[src/rtl/rr_mux_collector_pkg.sv]
// Shared channel indices and FSM encoding for the four-channel round-robin collector.
package rr_mux_collector_pkg;
   localparam int         NUM_CH = 4;
   localparam logic [1:0] CH_A   = 2'd0;
   localparam logic [1:0] CH_B   = 2'd1;
   localparam logic [1:0] CH_C   = 2'd2;
   localparam logic [1:0] CH_D   = 2'd3;

   typedef enum logic {
      IDLE = 1'b0,
      FULL = 1'b1
   } state_t;
endpackage

[src/rtl/rr_mux_collector_pick4.sv]
// Combinational round-robin picker: first eligible channel scanning from ptr upward, wrapping 3->0.
module rr_pick4
   import rr_mux_collector_pkg::*;
(
   input  logic [3:0] eligible,
   input  logic [1:0] ptr,
   output logic       any,
   output logic [1:0] winner
);

   always_comb begin
      logic       found;
      logic [1:0] idx;
      any    = |eligible;
      winner = ptr;
      found  = 1'b0;
      idx    = ptr;
      for (int i = 0; i < NUM_CH; i++) begin
         idx = ptr + 2'(i);
         if (!found && eligible[idx]) begin
            winner = idx;
            found  = 1'b1;
         end
      end
   end

endmodule

[src/rtl/rr_mux_collector.sv]
// Four-channel round-robin collector: captures one word from the winning requester into a
// registered valid/ready output stage and pulses a one-hot ack to that requester.
module rr_mux_collector
   import rr_mux_collector_pkg::*;
#(
   parameter int DATA_W = 8
) (
   input  logic              clk,
   input  logic              reset,
   input  logic [3:0]        req,
   input  logic [DATA_W-1:0] data_a,
   input  logic [DATA_W-1:0] data_b,
   input  logic [DATA_W-1:0] data_c,
   input  logic [DATA_W-1:0] data_d,
   output logic [3:0]        ack,
   output logic              out_valid,
   input  logic              out_ready,
   output logic [DATA_W-1:0] out_data,
   output logic [1:0]        out_sel
);

   state_t            state, state_nxt;
   logic [1:0]        rr_ptr;
   logic [3:0]        eligible;
   logic              any;
   logic [1:0]        winner;
   logic              capture;
   logic [DATA_W-1:0] word_mux;

   // A channel acked this cycle still has its old word on the bus; mask it for one cycle.
   assign eligible = req & ~ack;

   rr_pick4 u_pick (
      .eligible (eligible),
      .ptr      (rr_ptr),
      .any      (any),
      .winner   (winner)
   );

   always_comb begin
      unique case (winner)
         CH_A:    word_mux = data_a;
         CH_B:    word_mux = data_b;
         CH_C:    word_mux = data_c;
         CH_D:    word_mux = data_d;
         default: word_mux = data_a;
      endcase
   end

   always_comb begin
      state_nxt = state;
      capture   = 1'b0;
      unique case (state)
         IDLE: begin
            if (any) begin
               capture   = 1'b1;
               state_nxt = FULL;
            end
         end
         FULL: begin
            if (out_ready) begin
               capture   = any;
               state_nxt = any ? FULL : IDLE;
            end
         end
         default: state_nxt = IDLE;
      endcase
   end

   always_ff @(posedge clk) begin
      if (reset) state <= IDLE;
      else       state <= state_nxt;
   end

   assign out_valid = (state == FULL);

   // Output stage: word, source and ack all launch on the capture edge.
   always_ff @(posedge clk) begin
      if (reset) begin
         rr_ptr   <= 2'd0;
         ack      <= 4'b0000;
         out_data <= '0;
         out_sel  <= CH_A;
      end else if (capture) begin
         rr_ptr   <= winner + 2'd1;
         ack      <= 4'b0001 << winner;
         out_data <= word_mux;
         out_sel  <= winner;
      end else begin
         ack      <= 4'b0000;
      end
   end

endmodule

[config.mk]
export PLATFORM = asap7
export DESIGN_NAME = rr_mux_collector
export DESIGN_NICKNAME = d
export VERILOG_FILES = /design/src/rtl/rr_mux_collector_pkg.sv /design/src/rtl/rr_mux_collector_pick4.sv /design/src/rtl/rr_mux_collector.sv
export SDC_FILE = /design/constraint.sdc
export NUM_CORES = 1
export LEC_CHECK = 0
export BUFFER_PORTS_ARGS = -buffer_cell BUFx4_ASAP7_75t_R
export CAP_MARGIN = 20
export CELL_PAD_IN_SITES_DETAIL_PLACEMENT = 1
export CELL_PAD_IN_SITES_GLOBAL_PLACEMENT = 2
export CORE_MARGIN = 1.5
export CORE_UTILIZATION = 29
export CORNER = TC
export CTS_CLUSTER_DIAMETER = 50
export DETAILED_ROUTE_END_ITERATION = 7
export PLACE_DENSITY_LB_ADDON = 0.05
export REMOVE_ABC_BUFFERS = 1
export SLEW_MARGIN = 10
export SYNTH_ARGS = -nofsm -noshare
export SYNTH_HDL_FRONTEND = slang
export SYNTH_SLANG_ARGS = --single-unit
[constraint.sdc]
# times in ps, capacitances in fF
create_clock -name clk -period 310 [get_ports clk]
set_input_delay 46.5 -clock clk [delete_from_list [all_inputs] [get_ports clk]]
set_output_delay 46.5 -clock clk [all_outputs]
set_load 5 [all_outputs]
-- Word-level counts from Yosys, hierarchy flattened
Cells that the tools add are included.
- equality and inequality tests: 3
- add/sub/neg operators: 4
- multiplexer cells: 20
- bitwise operators: 4
- reductions and logical operators: 9
- order comparisons: 4
- shifts and indexed selects: 1
- operators with widths (kind ; number):
    one-hot mux 8 bit (4 select lines) ; 1
    < comparator 2 x 3 -> 1 bit (second input constant) ; 4
    2-to-1 mux 1 bit ; 10
    binary-select mux 1 bit (select 2 bit) ; 4
    2-to-1 mux 2 bit ; 3
    adder 2 x 1 -> 2 bit (second input constant) ; 2
    adder 2 bit (second input constant) ; 2
    AND 4 bit ; 1
    == test 2 bit (second input constant) ; 2
    NOT 4 bit ; 1
    one-hot mux 1 bit (2 select lines) ; 2
    OR reduction 4 bit ; 1
    left shift 1 x 2 -> 4 bit (first input constant) ; 1
    logical AND 1 bit ; 3
    zero test 1 bit ; 3
    == test 2 x 1 -> 1 bit (second input constant) ; 1
    zero test 2 bit ; 1
    NOT 1 bit ; 2
    OR reduction 2 bit ; 1
- output and inout port bits: 15
- input port bits: 39
- register bits after elaboration: 17

-- Logic depth before layout (Yosys ltp)
- word-level depth: 16
- gate-level depth with buffers: 7
- mapped depth without buffers: 6

-- By module
A second synthesis with hierarchy kept.
- cells, all modules: 119
- area, all modules: 16.402 um^2
- modules (own cells, without submodules) (module ; times used ; cells each ; seq. area each (um^2) ; area an instance (um^2)):
    rr_mux_collector ; 1 ; 103 ; 4.957 ; 14.930
    rr_pick4 ; 1 ; 16 ; 0.000 ; 1.473

-- Least setup slack after synthesis
Ideal clock, no wire load.
- path type: reg-to-reg
- start: register ack[2]
- end: register out_data[5]
- library setup time: 6.8 ps
- data arrival time: 266.5 ps
- cell stages (with the launch flop): 8
- path slack: 36.7 ps
- buffers on the path: 1
- data required time: 303.2 ps
- path through: DFFHQNx1 -> AOI221x1 -> OR3x1 -> OA21x2 -> BUFx6f -> OA21x2 -> AO22x1 -> AO222x2
- cells in the longest elaborated chain, start to end: 16
- ends and longest elaborated chain (element ; RTL line ; RTL):
    start, declared ; rr_mux_collector.sv:15 ; output logic [3:0] ack,
    start signal, assigned ; rr_mux_collector.sv:86 ; ack <= 4'b0001 << winner;
    NOT 4 bit * ; rr_mux_collector.sv:31 ; assign eligible = req & ~ack;
    AND 4 bit * ; rr_mux_collector.sv:31 ;
    binary-select mux 1 bit (select 2 bit) ; rr_mux_collector_pick4.sv:20 ; if (!found && eligible[idx]) begin
    2-to-1 mux 1 bit (implied by the code) ; rr_mux_collector_pick4.sv:20 ;
    2-to-1 mux 1 bit ; rr_mux_collector_pick4.sv:20 ;
    zero test 1 bit ; rr_mux_collector_pick4.sv:20 ;
    logical AND 1 bit ; rr_mux_collector_pick4.sv:20 ;
    2-to-1 mux 1 bit ; rr_mux_collector_pick4.sv:20 ;
    zero test 1 bit ; rr_mux_collector_pick4.sv:20 ;
    logical AND 1 bit ; rr_mux_collector_pick4.sv:20 ;
    2-to-1 mux 1 bit ; rr_mux_collector_pick4.sv:20 ;
    zero test 1 bit ; rr_mux_collector_pick4.sv:20 ;
    logical AND 1 bit ; rr_mux_collector_pick4.sv:20 ;
    2-to-1 mux 2 bit ; rr_mux_collector_pick4.sv:20 ;
    == test 2 bit (tied with other cells) ; rr_mux_collector.sv:41 ; unique case (winner)
    one-hot mux 8 bit (4 select lines) ; rr_mux_collector.sv:41 ;
    end signal, assigned ; rr_mux_collector.sv:87 ; out_data <= word_mux;
    end, declared ; rr_mux_collector.sv:18 ; output logic [DATA_W-1:0] out_data,
Every way passes the cells marked *; elsewhere a longest branch is shown, timed or not. The select of a mux whose other input is x is not followed.
A chain may end at the register's enable or synchronous reset.

-- Worst setup path after layout
Ends and elaborated chain as after synthesis.

==> flow_metrics.py <==
metrics = {
    "synth": {
        "syn_inst": 136,
        "avgSynthCellArea_sq_um": 0.1205,
        "synth_area_sq_um": 16.39,
        "yosys_warnings": 1,
        "yosys_register_bits": 17,
        "synth_cell_types": 24,
        "ys_seq_area_share_pct": 30.25,
    },
    "cells_and_area": {
        "drive_gt1_share_pct": 42.86,
        "diodes": 0,
        "utilization_pct": 42.49,
        "syn2layout_area_growth_pct": 40.84,
        "fill_cells": 379,
        "finalNetCount": 229,
    },
    "min_path": {
        "min_to": "rr_ptr[1]",
        "hold_depth": 2,
        "min_from": "reset",
        "hp-class": "input pin to flop",
    },
    "grt": {
        "m3_usage_pct": 9.573,
        "m2_usage_pct": 10.46,
        "use_m4_pct": 3.103,
        "busiest_layer": "M2",
        "grt_usage_pct": 5.141,
        "grt_overflow": 0,
        "grt_pass1_vias": 1514,
        "grt_max_degree": 13,
        "grt_pass1_wl_microns": 727,
    },
    "floorplan": {
        "die-width_microns": 10.52,
        "die_area_sq_um": 110.6,
        "core_sq_um": 54.33,
        "row_count": 27,
        "pin_count": 54,
        "fp.dieH_microns": 10.52,
        "start_util_pct": 30.17,
    },
    "place": {
        "gp_congestion": 0.5415,
        "place_hpwl_microns": 378.4,
        "place_ws_ps": 28.87,
        "numPortBuffers": 53,
    },
    "timing": {
        "relSlewSlack_pct": 68.23,
        "finalMaxSlewViolations": 0,
        "fin_crit_ps": 283.3,
        "tightest_slew_ps": 101.7,
        "setup_viol": 0,
        "final.setup.tns_ps": 0,
        "worst_slack_ps": 26.73,
        "rsz0062_at_grt": "no",
        "min_period_over_period_pct": 91.38,
        "hold_violations": 0,
        "fmax_mhz": 3530,
        "skew_ps": 3.706,
    },
    "detailed_routing": {
        "drt_first_pass_iters": 2,
        "wl_microns": 454,
        "ant_nets": 0,
        "num_vias": 1434,
        "drt_iter0_markers": 26,
        "vias_per_cell": 5.901,
        "wl_per_cell_microns": 1.868,
        "drc_errors": 0,
    },
    "worst_setup_path": {
        "worstPathArrival_ps": 327,
        "cp_data_required_time_ps": 353,
        "rr_worst_depth": 6,
        "cp-end-kind": "flop",
        "regToRegEndpoint": "out_data[5]",
        "crit_chain": "AOI221x1 -> OR3x1 -> OA21x2 -> OA21x2 -> AO22x1 -> AO222x2",
        "slowest_stage": "DFFHQNx1",
        "worstSetupPathType": "flop to flop",
        "crit_path_frequent_cell": "OA21x2",
        "rr_startpoint": "ack[2]",
        "critPathMaxFanout": 10,
        "max_stage_delay_ps": 76,
        "rrSetupSlack_ps": 27,
        "startpoint_type": "flop",
    },
    "run": {
        "cap_viol_max_count": 0,
    },
    "clocking": {
        "clockBufferDepth": 2,
        "cts_made_buffers": 3,
        "tritoncts": "built",
        "cts_max_level": 1,
        "cts.sinks": 17,
        "clockRootBuffer": "BUFx2",
        "clk_latency_ps": 44,
        "ctsResizeCount": 0,
        "clkSlewWorstSetupHoldPaths_ps": 30,
        "postCtsSetupBuffers": 0,
        "cts_hold_buffers": 0,
    },
    "power": {
        "irDropWorstVdd_v": 0.002104,
        "leakagePower_nw": 18.72,
        "power.density_nw_per_um2": 12060,
    },
    "outcome": {
        "status": "complete, no violations",
    },
}
==> how the worst max path moves through the flow <==
stage                     depth (start not counted)  startpoint           to
after floorplan                                   6      ack[2]  out_data[5]
after global placement                            6      req[1]  out_data[1]
after detailed placement                          6      ack[2]  out_data[5]
after CTS                                         6      ack[2]  out_data[5]
after global routing                              6      ack[2]  out_data[5]
final                                             6      ack[2]  out_data[5]
==> cells in the mapped netlist <==
cell | count | share of area (%)
AND2x2 | 5 | 2.7
AND2x4 | 2 | 1.8
AND3x1 | 8 | 4.3
AND3x2 | 2 | 1.2
AO21x1 | 10 | 5.3
AO222x2 | 3 | 3.2
AO22x1 | 3 | 2.4
AO32x1 | 7 | 5.0
AOI21x1 | 3 | 2.1
AOI221x1 | 7 | 8.7
BUFx4f | 1 | 0.71
BUFx5 | 1 | 0.71
BUFx6f | 3 | 2.7
DFFHQNx1 | 17 | 30
INVx1 | 27 | 7.2
NAND2x1 | 15 | 8.0
NAND3x1 | 1 | 0.98
NOR2x1 | 4 | 2.1
OA211x2 | 2 | 1.4
OA21x2 | 8 | 5.0
OAI21x1 | 2 | 1.4
OR2x2 | 1 | 0.53
OR3x1 | 3 | 1.6
OR4x1 | 1 | 0.62
==> through the flow <==
| step | cells | hold WS (ps) | cell area [sq um] | total power, mW |
|---|---|---|---|---|
| finish | 243 | 23.19 | 23.08 | 0.2784 |
| CTS | 243 | 23.13 | 23.08 | 0.2811 |
| floorplan | 131 | 41.21 | 15.72 | 0.2009 |
| global placement | 239 | 67.93 | 22.79 | 0.2490 |
| global route | 243 | 22.01 | 23.08 | 0.2903 |
| detailed placement | 239 | 68.46 | 22.79 | 0.2493 |
==> area by class of cell <==
class / count / area, sq um / area share [%]
tap: 54 / 1.575 / 6.823
timing repair buffer: 54 / 5.497 / 23.82
clock buffer: 4 / 0.2916 / 1.263
multi-input combinational: 87 / 9.579 / 41.50
inverter: 27 / 1.181 / 5.117
sequential: 17 / 4.957 / 21.48
==> power breakdown <==
part           total, mW  internal, mW  switching (mW)
clock network     0.0338        0.0132          0.0206
registers         0.0974        0.0858          0.0116
logic              0.147        0.0709          0.0762
total              0.278         0.170           0.108
==> kinds of logic (layout without fill, tap and decap cells) <==
| group | count (synthesis) | count (layout) | share of synthesized area, % |
|---|---|---|---|
| buffers and inverters | 32 | 85 | 11.30 |
| AND/OR/NAND/NOR | 42 | 42 | 23.84 |
| flip-flops | 17 | 17 | 30.25 |
| AO/OA/AOI/OAI | 45 | 45 | 34.61 |
==> metal layers <==
layer  vias to the layer above  wire, microns
M4                          25             49
M1                         584              -
M6                           0              0
M2                         739            180
M7                           -              0
M5                           0             29
M3                          86            195
==> critical path, delay by kind of cell, from the launching register on <==
| kind | cells | cell delay (ps) |
|---|---|---|
| simple gates | 1 | 40 |
| flops | 1 | 76 |
| compound gates | 5 | 165 |
==> placed cells by master, fill, tap and decap left out, types with 2 or more instances in the layout <==
cell / Yosys / layout
AO222x2: 3 / 3
OAI21x1: 2 / 2
OR3x1: 3 / 3
AND3x2: 2 / 2
AO22x1: 3 / 3
BUFx4: 0 / 53
AOI221x1: 7 / 7
AND2x4: 2 / 2
AOI21x1: 3 / 3
AO21x1: 10 / 10
AND3x1: 8 / 8
NOR2x1: 4 / 4
OA211x2: 2 / 2
AND2x2: 5 / 5
OA21x2: 8 / 8
BUFx2: 0 / 4
INVx1: 27 / 27
AO32x1: 7 / 7
DFFHQNx1: 17 / 17
NAND2x1: 15 / 15
==> flip-flops by register name, indices dropped and copies added (netlist names) <==
register	cells
ack	4
out_data	8
out_sel	2
out_valid	1
rr_ptr	2
Note: power is estimated with default switching activity, not from simulation.
